==> src/rtl/mult_acc_pkg.sv <==
// ============================================================================
// Module : mult_acc_pkg
// Desc   : Shared FSM state encoding and default widths for mult_accumulator
// Rev    : 1.0
// ============================================================================
`default_nettype none

package mult_acc_pkg;

  localparam int c_WIDTH_DEF = 4;
  localparam int c_CNT_W_DEF = 4;

  typedef enum logic [1:0] {
    IDLE = 2'd0,
    ACC  = 2'd1,
    OUT  = 2'd2
  } state_t;

endpackage

`default_nettype wire

==> src/rtl/mult_acc_ctrl.sv <==
// ============================================================================
// Module : mult_acc_ctrl
// Desc   : Frame FSM and term counter; handshake flags are registered decodes
// Rev    : 1.0
// ============================================================================
`default_nettype none

module mult_acc_ctrl
  import mult_acc_pkg::*;
#(
  parameter int CNT_W = c_CNT_W_DEF
) (
  input  logic             clk,
  input  logic             rst,
  input  logic             i_start,
  input  logic [CNT_W-1:0] i_len,
  input  logic             i_in_valid,
  input  logic             i_out_ready,
  output logic             o_in_ready,
  output logic             o_out_valid,
  output logic             o_busy,
  output logic             o_clear,
  output logic             o_accept
);

  state_t           r_state;
  logic [CNT_W-1:0] r_cnt;
  logic [CNT_W-1:0] r_len;
  logic             r_in_ready;
  logic             r_out_valid;
  logic             r_busy;

  logic             w_start_acc;
  logic             w_accept;
  logic [CNT_W-1:0] w_cnt_nxt;
  logic             w_last;

  assign w_start_acc = i_start && (r_state == IDLE);
  assign w_accept    = i_in_valid && r_in_ready;
  assign w_cnt_nxt   = r_cnt + 1'b1;
  assign w_last      = w_accept && (w_cnt_nxt == r_len);

  always_ff @(posedge clk or posedge rst) begin
    if (rst) begin
      r_state     <= IDLE;
      r_cnt       <= '0;
      r_len       <= '0;
      r_in_ready  <= 1'b0;
      r_out_valid <= 1'b0;
      r_busy      <= 1'b0;
    end else begin
      case (r_state)
        IDLE: begin
          if (i_start) begin
            r_len  <= i_len;
            r_cnt  <= '0;
            r_busy <= 1'b1;
            // An empty frame skips straight to presenting a zero result.
            if (i_len == '0) begin
              r_state     <= OUT;
              r_out_valid <= 1'b1;
            end else begin
              r_state    <= ACC;
              r_in_ready <= 1'b1;
            end
          end
        end
        ACC: begin
          if (w_accept) begin
            r_cnt <= w_cnt_nxt;
            if (w_last) begin
              r_state     <= OUT;
              r_in_ready  <= 1'b0;
              r_out_valid <= 1'b1;
            end
          end
        end
        OUT: begin
          if (i_out_ready) begin
            r_state     <= IDLE;
            r_out_valid <= 1'b0;
            r_busy      <= 1'b0;
          end
        end
        default: begin
          r_state     <= IDLE;
          r_in_ready  <= 1'b0;
          r_out_valid <= 1'b0;
          r_busy      <= 1'b0;
        end
      endcase
    end
  end

  assign o_in_ready  = r_in_ready;
  assign o_out_valid = r_out_valid;
  assign o_busy      = r_busy;
  assign o_clear     = w_start_acc;
  assign o_accept    = w_accept;

endmodule

`default_nettype wire

==> src/rtl/mult_accumulator.sv <==
// ============================================================================
// Module : mult_accumulator
// Desc   : Sums a framed stream of products with a sticky carry-out flag
// Rev    : 1.0
// ============================================================================
`default_nettype none

module mult_accumulator
  import mult_acc_pkg::*;
#(
  parameter int WIDTH     = c_WIDTH_DEF,
  parameter int CNT_W     = c_CNT_W_DEF,
  parameter int ACC_WIDTH = 2*WIDTH + CNT_W
) (
  input  logic                 clk,
  input  logic                 rst,
  input  logic                 start,
  input  logic [CNT_W-1:0]     len,
  input  logic                 in_valid,
  output logic                 in_ready,
  input  logic [2*WIDTH-1:0]   in_prod,
  output logic                 out_valid,
  input  logic                 out_ready,
  output logic [ACC_WIDTH-1:0] out_sum,
  output logic                 out_ovf,
  output logic                 busy
);

  // One bit wider than the larger addend so any carry past ACC_WIDTH is seen.
  localparam int SUM_W = ((ACC_WIDTH > 2*WIDTH) ? ACC_WIDTH : 2*WIDTH) + 1;

  logic [ACC_WIDTH-1:0] r_acc;
  logic                 r_ovf;

  logic                 w_clear;
  logic                 w_accept;
  logic [SUM_W-1:0]     w_sum;
  logic                 w_carry;

  mult_acc_ctrl #(
    .CNT_W (CNT_W)
  ) u_ctrl (
    .clk         (clk),
    .rst         (rst),
    .i_start     (start),
    .i_len       (len),
    .i_in_valid  (in_valid),
    .i_out_ready (out_ready),
    .o_in_ready  (in_ready),
    .o_out_valid (out_valid),
    .o_busy      (busy),
    .o_clear     (w_clear),
    .o_accept    (w_accept)
  );

  assign w_sum   = SUM_W'(r_acc) + SUM_W'(in_prod);
  assign w_carry = |w_sum[SUM_W-1:ACC_WIDTH];

  always_ff @(posedge clk or posedge rst) begin
    if (rst) begin
      r_acc <= '0;
      r_ovf <= 1'b0;
    end else if (w_clear) begin
      r_acc <= '0;
      r_ovf <= 1'b0;
    end else if (w_accept) begin
      r_acc <= w_sum[ACC_WIDTH-1:0];
      if (w_carry) begin
        r_ovf <= 1'b1;
      end
    end
  end

  assign out_sum = r_acc;
  assign out_ovf = r_ovf;

endmodule

`default_nettype wire

==> config.mk <==
export PLATFORM = asap7
export DESIGN_NAME = mult_accumulator
export DESIGN_NICKNAME = d
export VERILOG_FILES = /design/src/rtl/mult_acc_pkg.sv /design/src/rtl/mult_acc_ctrl.sv /design/src/rtl/mult_accumulator.sv
export SDC_FILE = /design/constraint.sdc
export NUM_CORES = 1
export LEC_CHECK = 0
export CAP_MARGIN = 20
export CORE_MARGIN = 1
export CORE_UTILIZATION = 63
export CORNER = BC
export DETAILED_ROUTE_END_ITERATION = 12
export DONT_BUFFER_PORTS = 1
export GPL_TIMING_DRIVEN = 0
export PLACE_DENSITY = 0.81
export SYNTH_ARGS = -nofsm -noshare
export SYNTH_HDL_FRONTEND = slang
export SYNTH_SLANG_ARGS = --single-unit
==> constraint.sdc <==
# times in ps, capacitances in fF
create_clock -name clk -period 308 [get_ports clk]
set_input_delay 46.2 -clock clk [delete_from_list [all_inputs] [get_ports clk]]
set_output_delay 46.2 -clock clk [all_outputs]
set_load 2 [all_outputs]
==> summary.txt, run 1 <==
Yosys
  • Mean Syn Cell Area: approximately 0.14 um^2
  • #FFs+latches synth: 26
  • Top cells by area, synth: DFFASRHQNx1 35%, OA21x2 6.9%, AO21x1 4.4%
  • Synthesized area: around 28 um^2
  • Sequential share of the synthesized area: 35.32%
  • Top FF cell, synth: DFFASRHQNx1
  • Synth Warn #: 1
  • Yosys top cell area share: 35.32%
  • Post-synth cell types: 46
  • Synth async-reset ratio: 100.0%
  • Largest area contributor in the netlist: DFFASRHQNx1
  • Post-Syn Instances: ~200

Cells and area
  • Area of the multi-input gates: 15.76 um^2
  • FILL cells: 238
  • Register area: 9.856 um^2
  • Post-route cell area: around 31 um^2
  • Growth of design area from synthesis to finish: 9.980%
  • Cell Count, Final, Fillers Out: 281
  • Fin nets: 252
  • Antenna Cells: 0
  • Share of layout cells above drive strength 1: between 30% and 40%
  • Most frequent cells in the layout: 26 x DFFASRHQNx1, 26 x TIEHIx1, 23 x INVx1

Critical path
  • CP Class: register to register
  • Worst setup path end: out_sum[9]
  • Worst-path fanout max: 5
  • R2R Setup Slk: 31 ps
  • Reg-to-reg endpoint: out_sum[9]
  • Beginning of the critical path: out_sum[0]
  • Worst path arrival time: 304 ps
  • Crit. End Element: register
  • RR Startpoint: out_sum[0]
  • Register-to-Register Path Depth: 10
  • Data required, critical path: 334 ps
  • Startpoint types: register

Detailed routing
  • Routed wire length on M3: around 260 um
  • Vias: 1,925
  • DRT iter0 DRCs: 35
  • Wl on M2: roughly 160 um
  • Aggregate routed wire length: 491 um
  • M4 Routed Length: 46 um
  • DRC Markers: 0
  • Vias per inst: roughly 6.9
  • Final ANT Viol Nets: 0
  • First-pass detailed-route iteration total: 3
  • Drt wl/cell: 1.747 um

STA
  • Measured slew at the worst slew-check pin: 160.6 ps
  • Fin crit share: 90.08%
  • Setup TNS: 0 ps
  • Setup violators final: 0
  • Slack of the critical path: between 30 and 40 ps
  • Max frequency: 3604 MHz
  • Hold Vio Cnt, Final: 0
  • RSZ-0062 raised after global routing: false
  • Final max-slew violation count: 0
  • Final Skew: roughly 4.3 ps
  • Fin Hold WS: 7.850 ps
  • Relative slew slack: approximately 50%
  • Post-route minimum period: around 280 ps

Clock tree
  • Clock Latency Late Sink: 38 ps
  • CTS root buf: BUFx2
  • Clock-pin slew on the worst setup and hold paths: 34 ps
  • Total clock sinks: 26
  • # resized after CTS: 0
  • CTS buffer count: 3
  • # hold bufs at CTS: 0
  • Clock Tree Buf Depth: 2
  • TritonCTS clock tree: done
  • Postcts setup bufs: 0
  • CTS HTree Levels: 1

Place
  • Final estimated routing congestion in global placement: 0.5334
  • HPWL Detailed: between 300 and 400 um
  • Dpl cell area: a little over 30 um^2
  • Place WS: between 30 and 40 ps
  • IO buf count: 0
  • Cells after DPL: around 280

Hold path
  • Hold Path Class: input port to register

Pwr
  • Clock network fraction of design power: approximately 7.8%
  • Leak: 16.41 nW
  • Psw: 0.3046 mW
  • Combinational Power Share: 60.3%
  • Cell area power density: 23,150 mW/mm^2
  • Int Power: 0.4058 mW
  • Reg power frac: 31.9%
  • Worst vdd ir: 3.583 mV
  • Sw Share: 42.88%

Floorplan
  • Core ar.: 42.69 um^2
  • Die W: just under 9 um
  • Die ar.: 74.91 um^2
  • Ports: 33
  • Rows: 24
  • Starting Density: 65.37%
  • Die height: just under 9 um

Flow run
  • Max-Cap Viols: 0

Global route
  • GRT overflow: 0
  • First-pass GRT wire length: 787 um
  • Pin count of the biggest net entering global routing: 27
  • Vias in the first global route: 1,822
  • Global Route Usage Sum: 8.050%

Outcome
  • Status: completed
[layer usage]
| layer | vias up | part of all wire, % | track usage, % |
|---|---|---|---|
| M2 | 1051 | 32 | 15.55 |
| M7 | - | 0 | 0 |
| M1 | 727 | - | - |
| M3 | 123 | 53 | 17.91 |
| M6 | 0 | 0 | 0 |
| M5 | 0 | 5.1 | 2.794 |
| M4 | 24 | 9.4 | 2.667 |
[registers in the layout (all words and copies together) (netlist names)]
| register | flops |
|---|---|
| u_ctrl.o_in_ready | 1 |
| u_ctrl.o_busy | 1 |
| out_ovf | 1 |
| out_sum | 12 |
| u_ctrl.r_cnt | 4 |
| u_ctrl.r_state | 2 |
| u_ctrl.o_out_valid | 1 |
| u_ctrl.r_len | 4 |
[how the worst min path moves through the flow]
stage	slack, ps	depth (start not counted)	end	startpoint
after floorplan	38	1	out_ovf	out_ovf
after global routing	6	1	u_ctrl.r_len[0]	len[0]
final	8	1	u_ctrl.r_len[0]	len[0]
after CTS	8	1	u_ctrl.r_len[0]	len[0]
after detailed placement	40	1	out_ovf	out_ovf
after global placement	40	1	out_ovf	out_ovf
[cell type report]
type / count / area share, %
buffer: 6 / 2.043
clock buffer: 3 / 0.7126
clock inverter: 1 / 0.2375
inverter: 31 / 5.273
multi-input combinational: 140 / 51.35
sequential: 26 / 32.11
tap: 48 / 4.561
tie: 26 / 3.705
[synth_stat cells, types with 3 or more instances]
master,number
AND2x2,10
AND3x1,11
AO21x1,14
AO22x1,3
AOI211x1,3
AOI21x1,5
BUFx2,5
DFFASRHQNx1,26
INVx1,23
INVx3,3
NAND2x1,11
NOR2x1,3
OA211x2,8
OA21x2,19
OAI21x1,5
OR2x2,4
OR3x1,4
OR4x1,3
XNOR2x1,3
XNOR2x2,5
[metrics by stage]
stage	power (mW)	util (%)
2_1_floorplan	0.6194	-
4_1_cts	0.7105	71.89
5_1_grt	0.7333	71.89
6_report	0.7104	71.89
3_3_place_gp	0.6472	71.21
3_5_place_dp	0.6561	71.21
[kinds of logic after synthesis]
kind of cell	after synthesis	share of synthesized area, %
compound gates	66	27.01
xor+xnor	10	5.904
fa+ha+maj	3	1.672
buf+inv	37	8.046
flops	26	35.32
other cells	1	0.1567
simple gates	61	21.89
[critical path, cell delays in order, from the launching register on]
cell and delay (ps):
DFFASRHQNx1 58, INVx3 11, AND2x2 19, FAx1 20, INVx1 14, MAJx2 24
AO221x1 23, OA211x2 27, AOI211x1 25, XNOR2x2 28, AND2x4 13
[power groups by stage]
stage,Sequential [mW],Combinational [mW],Clock [mW]
after floorplan,0.225,0.394,0
after global placement,0.229,0.418,0
after detailed placement,0.230,0.426,0
after CTS,0.227,0.428,0.0560
after global routing,0.230,0.445,0.0584
final,0.227,0.428,0.0555
(Power assumes the default switching activity.)
==> run 2: changes to the inputs <==
--- a/config.mk
+++ b/config.mk
@@ -5,6 +5,7 @@
 export SDC_FILE = /design/constraint.sdc
 export NUM_CORES = 1
 export LEC_CHECK = 0
+export ABC_AREA = 1
 export CAP_MARGIN = 20
 export CORE_MARGIN = 1
 export CORE_UTILIZATION = 63
==> run 2 against run 1 <==
Effect of this change: power rose by 5.1%; critical path depth fell by 2; routed wire length fell by 5.3%; die area rose by 2.4%; flip-flop and latch count did not move; clock skew rose by 0.14 ps; worst hold slack got worse by 2.7 ps; fmax rose by 34%; critical path type unchanged; highest routed layer unchanged.
==> summary.txt, run 2 <==
Outcome
  • Status: completed

Critical path
  • R2R Setup Slk: 101 ps
  • Buf/Inv on CP: 2
  • CP max stage delay: 44 ps
  • Startpoint types: register
  • Worst path arrival time: 233 ps
  • Reg-to-reg endpoint: out_sum[10]
  • RR Startpoint: out_sum[1]
  • Crit-path slowest cell: DFFASRHQNx1
  • Cell mode on critical path: AOI21x1
  • Worst-path fanout max: 5
  • CP top delay family: simple AND/OR/NAND/NOR gates
  • Data required, critical path: 333 ps
  • Register-to-Register Path Depth: 8
  • CP Class: register to register
  • Crit. End Element: register
  • CP cell instances: INVx1 -> FAx1 -> OR3x1 -> NAND2x1 -> AOI21x1 -> INVx3 -> AOI21x1 -> NOR2x2

Pwr
  • Leak: 15.82 nW
  • Clock network fraction of design power: 7.5%
  • Cell area power density: 23,650 mW/mm^2
  • Worst vdd ir: around 4.9 mV
  • Reg power frac: 30.0%
  • Combinational Power Share: 62.4%
  • Psw: 0.3629 mW
  • Int Power: 0.3839 mW
  • Sw Share: 48.60%

Global route
  • Pin count of the biggest net entering global routing: 27
  • GRT overflow: 0
  • First-pass GRT wire length: 764 um
  • Global Route Usage Sum: around 7.7%
  • Vias in the first global route: 1,774

Cells and area
  • Fin nets: around 280
  • Most frequent cells in the layout: 43 x INVx1, 26 x DFFASRHQNx1, 26 x TIEHIx1
  • FILL cells: 237
  • Growth of design area from synthesis to finish: 9.669%
  • Antenna Cells: 0
  • Max reg flops: 12
  • Share of layout cells above drive strength 1: 21.48%
  • Most common cell after layout, fill and taps aside: INVx1

Yosys
  • Top FF cell, synth: DFFASRHQNx1
  • #FFs+latches synth: 26
  • Leading cell type by number of instances after synthesis: INVx1
  • Mean Syn Cell Area: 0.1269 um^2
  • Top cells by area, synth: DFFASRHQNx1 34%, OAI21x1 7.7%, NAND2x1 6.7%
  • Post-synth cell types: 30
  • Largest area contributor in the netlist: DFFASRHQNx1
  • Xor/xnor share of the synthesized area: 5.013%
  • Synth Warn #: 1
  • Sequential share of the synthesized area: 34.23%
  • Yosys top cell area share: 34.23%
  • Main combinational cell family by area after synthesis: simple AND/OR/NAND/NOR gates
  • Adder-Cell Fraction of Synth Area: 0.7089%
  • Synth async-reset ratio: 100.0%
  • Simple-Gate Fraction of Synth Area: 28.71%
  • Top cells by count, synth: 43 x INVx1, 26 x DFFASRHQNx1, 22 x NAND2x1
  • Synthesized area: between 20 and 30 um^2
  • Post-Syn Instances: ~230
  • Complex-gate fraction of the synthesized area: 21.57%

Floorplan
  • Ports: 33
  • Die ar.: 76.74 um^2
  • Rows: 24
  • Die W: 8.760 um
  • Die height: 8.760 um
  • Core ar.: 43.39 um^2
  • Starting Density: 66.37%

Detailed routing
  • Aggregate routed wire length: between 400 and 500 um
  • DRT iter0 DRCs: 17
  • Final ANT Viol Nets: 0
  • Drt wl/cell: 1.530 um
  • Vias per inst: 6.273
  • DRC Markers: 0
  • First-pass detailed-route iteration total: 2
  • Vias: 1,907

STA
  • Post-route minimum period: 207.0 ps
  • Relative slew slack: between 40% and 50%
  • Max frequency: between 4000 and 5000 MHz
  • Setup violators final: 0
  • Measured slew at the worst slew-check pin: 161.0 ps
  • RSZ-0062 raised after global routing: false
  • Setup TNS: 0 ps
  • Final Skew: 4.450 ps
  • Fin Hold WS: 5.192 ps
  • Final max-slew violation count: 0
  • Fin crit share: 67.22%
  • Hold Vio Cnt, Final: 0

Place
  • Final estimated routing congestion in global placement: 0.5098
  • IO buf count: 0
  • HPWL Detailed: 376.9 um

Hold path
  • Hold Path Depth: 1
  • Hold endpoint: u_ctrl.r_len[3]
  • Hold Path Class: input port to register
  • Min-delay src: len[3]

Clock tree
  • # hold bufs at CTS: 0
  • Total clock sinks: 26
  • CTS buffer count: 3
  • # resized after CTS: 0
  • Clock Tree Buf Depth: 2
  • Postcts setup bufs: 0
  • Clock-pin slew on the worst setup and hold paths: about 34 ps
  • CTS root buf: BUFx2
  • TritonCTS clock tree: done
  • Clock Latency Late Sink: between 30 and 40 ps
  • CTS HTree Levels: 1

Flow run
  • Max-Cap Viols: 0
run 2: how the worst max path moves through the flow:
stage	end	startpoint	cells after the start	slack (ps)
finish	out_sum[10]	out_sum[1]	8	101
CTS	out_sum[10]	out_sum[1]	8	100
global route	out_sum[10]	out_sum[1]	8	91
global placement	out_sum[8]	out_sum[1]	8	108
detailed placement	out_sum[8]	out_sum[1]	8	107
floorplan	out_sum[8]	in_prod[0]	9	118
run 2: through the flow:
step                      area, um^2  total power [mW]  setup slack (ps)  util (%)  std cells
final                          31.58            0.7469             101.0     72.78        304
after global routing           31.58            0.7744             91.25     72.78        304
after CTS                      31.58            0.7487             100.1     72.78        304
after detailed placement       31.29            0.6941             107.0     72.11        300
after global placement         31.29            0.6884             107.6     72.11        300
after floorplan                29.89            0.6561             118.3         -        252
run 2: cells by family (layout without fill, tap and decap cells):
| group | Yosys count | in the layout |
|---|---|---|
| buf+inv | 54 | 58 |
| compound gates | 56 | 56 |
| fa+ha+maj | 1 | 1 |
| other cells | 1 | 26 |
| flops | 26 | 26 |
| simple gates | 80 | 80 |
| xor+xnor | 9 | 9 |
run 2: layout make-up:
cell class,count,area [um^2],area share [%]
Buffer,3,0.3645,1.154
Sequential cell,26,9.856,31.21
Tap cell,48,1.400,4.432
Clock buffer,3,0.2187,0.6925
Multi-Input combinational cell,146,16.13,51.06
Tie cell,26,1.137,3.601
Inverter,51,2.406,7.618
Clock inverter,1,0.07290,0.2308
run 2: per-layer routing:
metal  track usage, %  wire length [um]  vias up
M1                  -                 -      735
M2              17.07               172     1031
M3              15.38               221      118
M4              2.627                49       23
M5              2.694                21        0
M6                  0                 0        0
M7                  0                 0        -
run 2: power groups by stage:
stage          registers, mW  logic, mW  clock network (mW)
6_report               0.224      0.466              0.0563
5_1_grt                0.228      0.487              0.0598
4_1_cts                0.224      0.467              0.0569
3_5_place_dp           0.228      0.466                   0
3_3_place_gp           0.227      0.461                   0
2_1_floorplan          0.223      0.433                   0
==> run 3: changes to the inputs <==
==> constraint.sdc (replaced) <==
# times in ps, capacitances in fF
create_clock -name clk -period 220 [get_ports clk]
set_input_delay 33 -clock clk [delete_from_list [all_inputs] [get_ports clk]]
set_output_delay 33 -clock clk [all_outputs]
set_load 2 [all_outputs]
==> run 3 against run 2 <==
Effect of this change: sequential share of layout area down 0.29 points; clock-buffer cell count unchanged; design area grew 0.92%; critical path depth did not move; sequential power increased by 40%; critical path type unchanged; first-iteration DRC count unchanged; fmax shrank 0.14%.
==> summary.txt, run 3 (same netlist as run 2, synthesis figures left out) <==
Critical path
  • CP Class: register to register
  • Worst path arrival time: 233 ps
  • Reg-to-reg endpoint: out_sum[10]
  • Buf/Inv on CP: 2
  • CP top delay family: simple AND/OR/NAND/NOR gates
  • Worst-path fanout max: 5
  • CP cell instances: INVx1 -> FAx1 -> OR3x1 -> NAND2x1 -> AOI21x1 -> INVx3 -> AOI21x1 -> NOR2x2
  • CP max stage delay: 44 ps
  • Register-to-Register Path Depth: 8
  • Cell mode on critical path: AOI21x1
  • RR Startpoint: out_sum[1]
  • Data required, critical path: 245 ps
  • Crit. End Element: register
  • Startpoint types: register
  • R2R Setup Slk: ~13 ps
  • Crit-path slowest cell: DFFASRHQNx1

Global route
  • First-pass GRT wire length: 760 um
  • Pin count of the biggest net entering global routing: 27
  • Vias in the first global route: approximately 1,800
  • GRT overflow: 0
  • Global Route Usage Sum: between 7 and 8%

Clock tree
  • CTS buffer count: 3
  • Clock Tree Buf Depth: 2
  • Total clock sinks: 26
  • Postcts setup bufs: 0
  • Clock Latency Late Sink: 39 ps
  • CTS root buf: BUFx2
  • TritonCTS clock tree: done
  • Clock-pin slew on the worst setup and hold paths: between 30 and 40 ps
  • CTS HTree Levels: 1

Floorplan
  • Die height: approximately 8.8 um
  • Starting Density: about two thirds
  • Die W: 8.760 um
  • Core ar.: 43.39 um^2
  • Die ar.: 76.74 um^2
  • Rows: 24
  • Ports: 33

Hold path
  • Hold Path Depth: 2
  • Hold Path Class: input port to register
  • Hold endpoint: u_ctrl.r_len[1]
  • Min-delay src: len[1]

Cells and area
  • Most common cell after layout, fill and taps aside: INVx1
  • Fin nets: 279
  • Post-route cell area: 31.87 um^2
  • FILL cells: about 240
  • Most frequent cells in the layout: 43 x INVx1, 26 x DFFASRHQNx1, 26 x TIEHIx1
  • Antenna Cells: 0
  • Max reg flops: 12
  • Share of layout cells above drive strength 1: 22.69%
  • Growth of design area from synthesis to finish: 10.68%

STA
  • Hold Vio Cnt, Final: 0
  • Fin Hold WS: 3.727 ps
  • Max frequency: 4823 MHz
  • Final max-slew violation count: 0
  • Final Skew: 4.121 ps
  • Setup TNS: 0 ps
  • Fin crit share: 94.24%
  • Measured slew at the worst slew-check pin: 160.1 ps
  • Relative slew slack: 49.98%
  • Setup violators final: 0
  • Post-route minimum period: about 210 ps
  • RSZ-0062 raised after global routing: false

Pwr
  • Cell area power density: 32,830 mW/mm^2
  • Combinational Power Share: 62.5%
  • Clock network fraction of design power: approximately 7.5%
  • Psw: 0.5078 mW
  • Leak: 15.99 nW
  • Int Power: ~0.54 mW
  • Worst vdd ir: a little under 7 mV
  • Sw Share: around half
  • Reg power frac: 30.0%

Detailed routing
  • DRC Markers: 0
  • Aggregate routed wire length: 466 um
  • DRT iter0 DRCs: 17
  • Vias per inst: between 6 and 7
  • Vias: approximately 1,900
  • Final ANT Viol Nets: 0
  • Drt wl/cell: 1.513 um
  • First-pass detailed-route iteration total: 2

Outcome
  • Status: completed

Flow run
  • Max-Cap Viols: 0

Place
  • Dpl cell area: 31.29 um^2
  • IO buf count: 0
  • Final estimated routing congestion in global placement: 0.5098
  • HPWL Detailed: ~380 um
run 3: cell type report:
cell class	count	area (um^2)	share of cell area, %
multi-input cells	146	16.13	50.59
flip-flops and latches	26	9.856	30.92
inverters	51	2.406	7.548
well taps	48	1.400	4.392
tie cells	26	1.137	3.568
plain buffers	3	0.3645	1.144
repair buffers	4	0.2916	0.9149
clock buffers	3	0.2187	0.6862
clock inverters	1	0.07290	0.2287
run 3: worst max path at each step:
stage | start | to | depth (start not counted)
after CTS | out_sum[1] | out_sum[10] | 8
after global routing | out_sum[1] | out_sum[10] | 8
after global placement | out_sum[1] | out_sum[8] | 8
after detailed placement | out_sum[1] | out_sum[8] | 8
final | out_sum[1] | out_sum[10] | 8
after floorplan | out_sum[1] | out_sum[8] | 8
run 3: repair_timing:
| action | 4_1_cts | 5_1_grt |
|---|---|---|
| hold buffers | 4 | 0 |
| resized for setup | 0 | 0 |
| hold endpoints to repair | 4 | 0 |
run 3: metal layers:
layer | GRT usage (%) | up-vias | routed length, um
M7 | 0 | - | 0
M6 | 0 | 0 | 0
M5 | 2.694 | 0 | 21
M4 | 2.627 | 23 | 49
M3 | 15.26 | 121 | 222
M2 | 17.03 | 1033 | 172
M1 | - | 743 | -
run 3: power by group through the flow:
stage | logic, mW | registers [mW] | clock network [mW]
after floorplan | 0.607 | 0.312 | 0
after global placement | 0.646 | 0.318 | 0
after detailed placement | 0.653 | 0.319 | 0
after CTS | 0.656 | 0.314 | 0.0797
after global routing | 0.683 | 0.319 | 0.0834
final | 0.654 | 0.314 | 0.0788
run 3: per-stage QoR:
| step | power [mW] | util (%) | setup WS, ps | instances |
|---|---|---|---|---|
| after global placement | 0.9637 | 72.11 | 19.63 | 300 |
| after global routing | 1.085 | 73.45 | 3.508 | 308 |
| after floorplan | 0.9185 | - | 31.05 | 252 |
| after CTS | 1.050 | 73.45 | 12.08 | 308 |
| after detailed placement | 0.9717 | 72.11 | 18.98 | 300 |
| final | 1.047 | 73.45 | 12.68 | 308 |
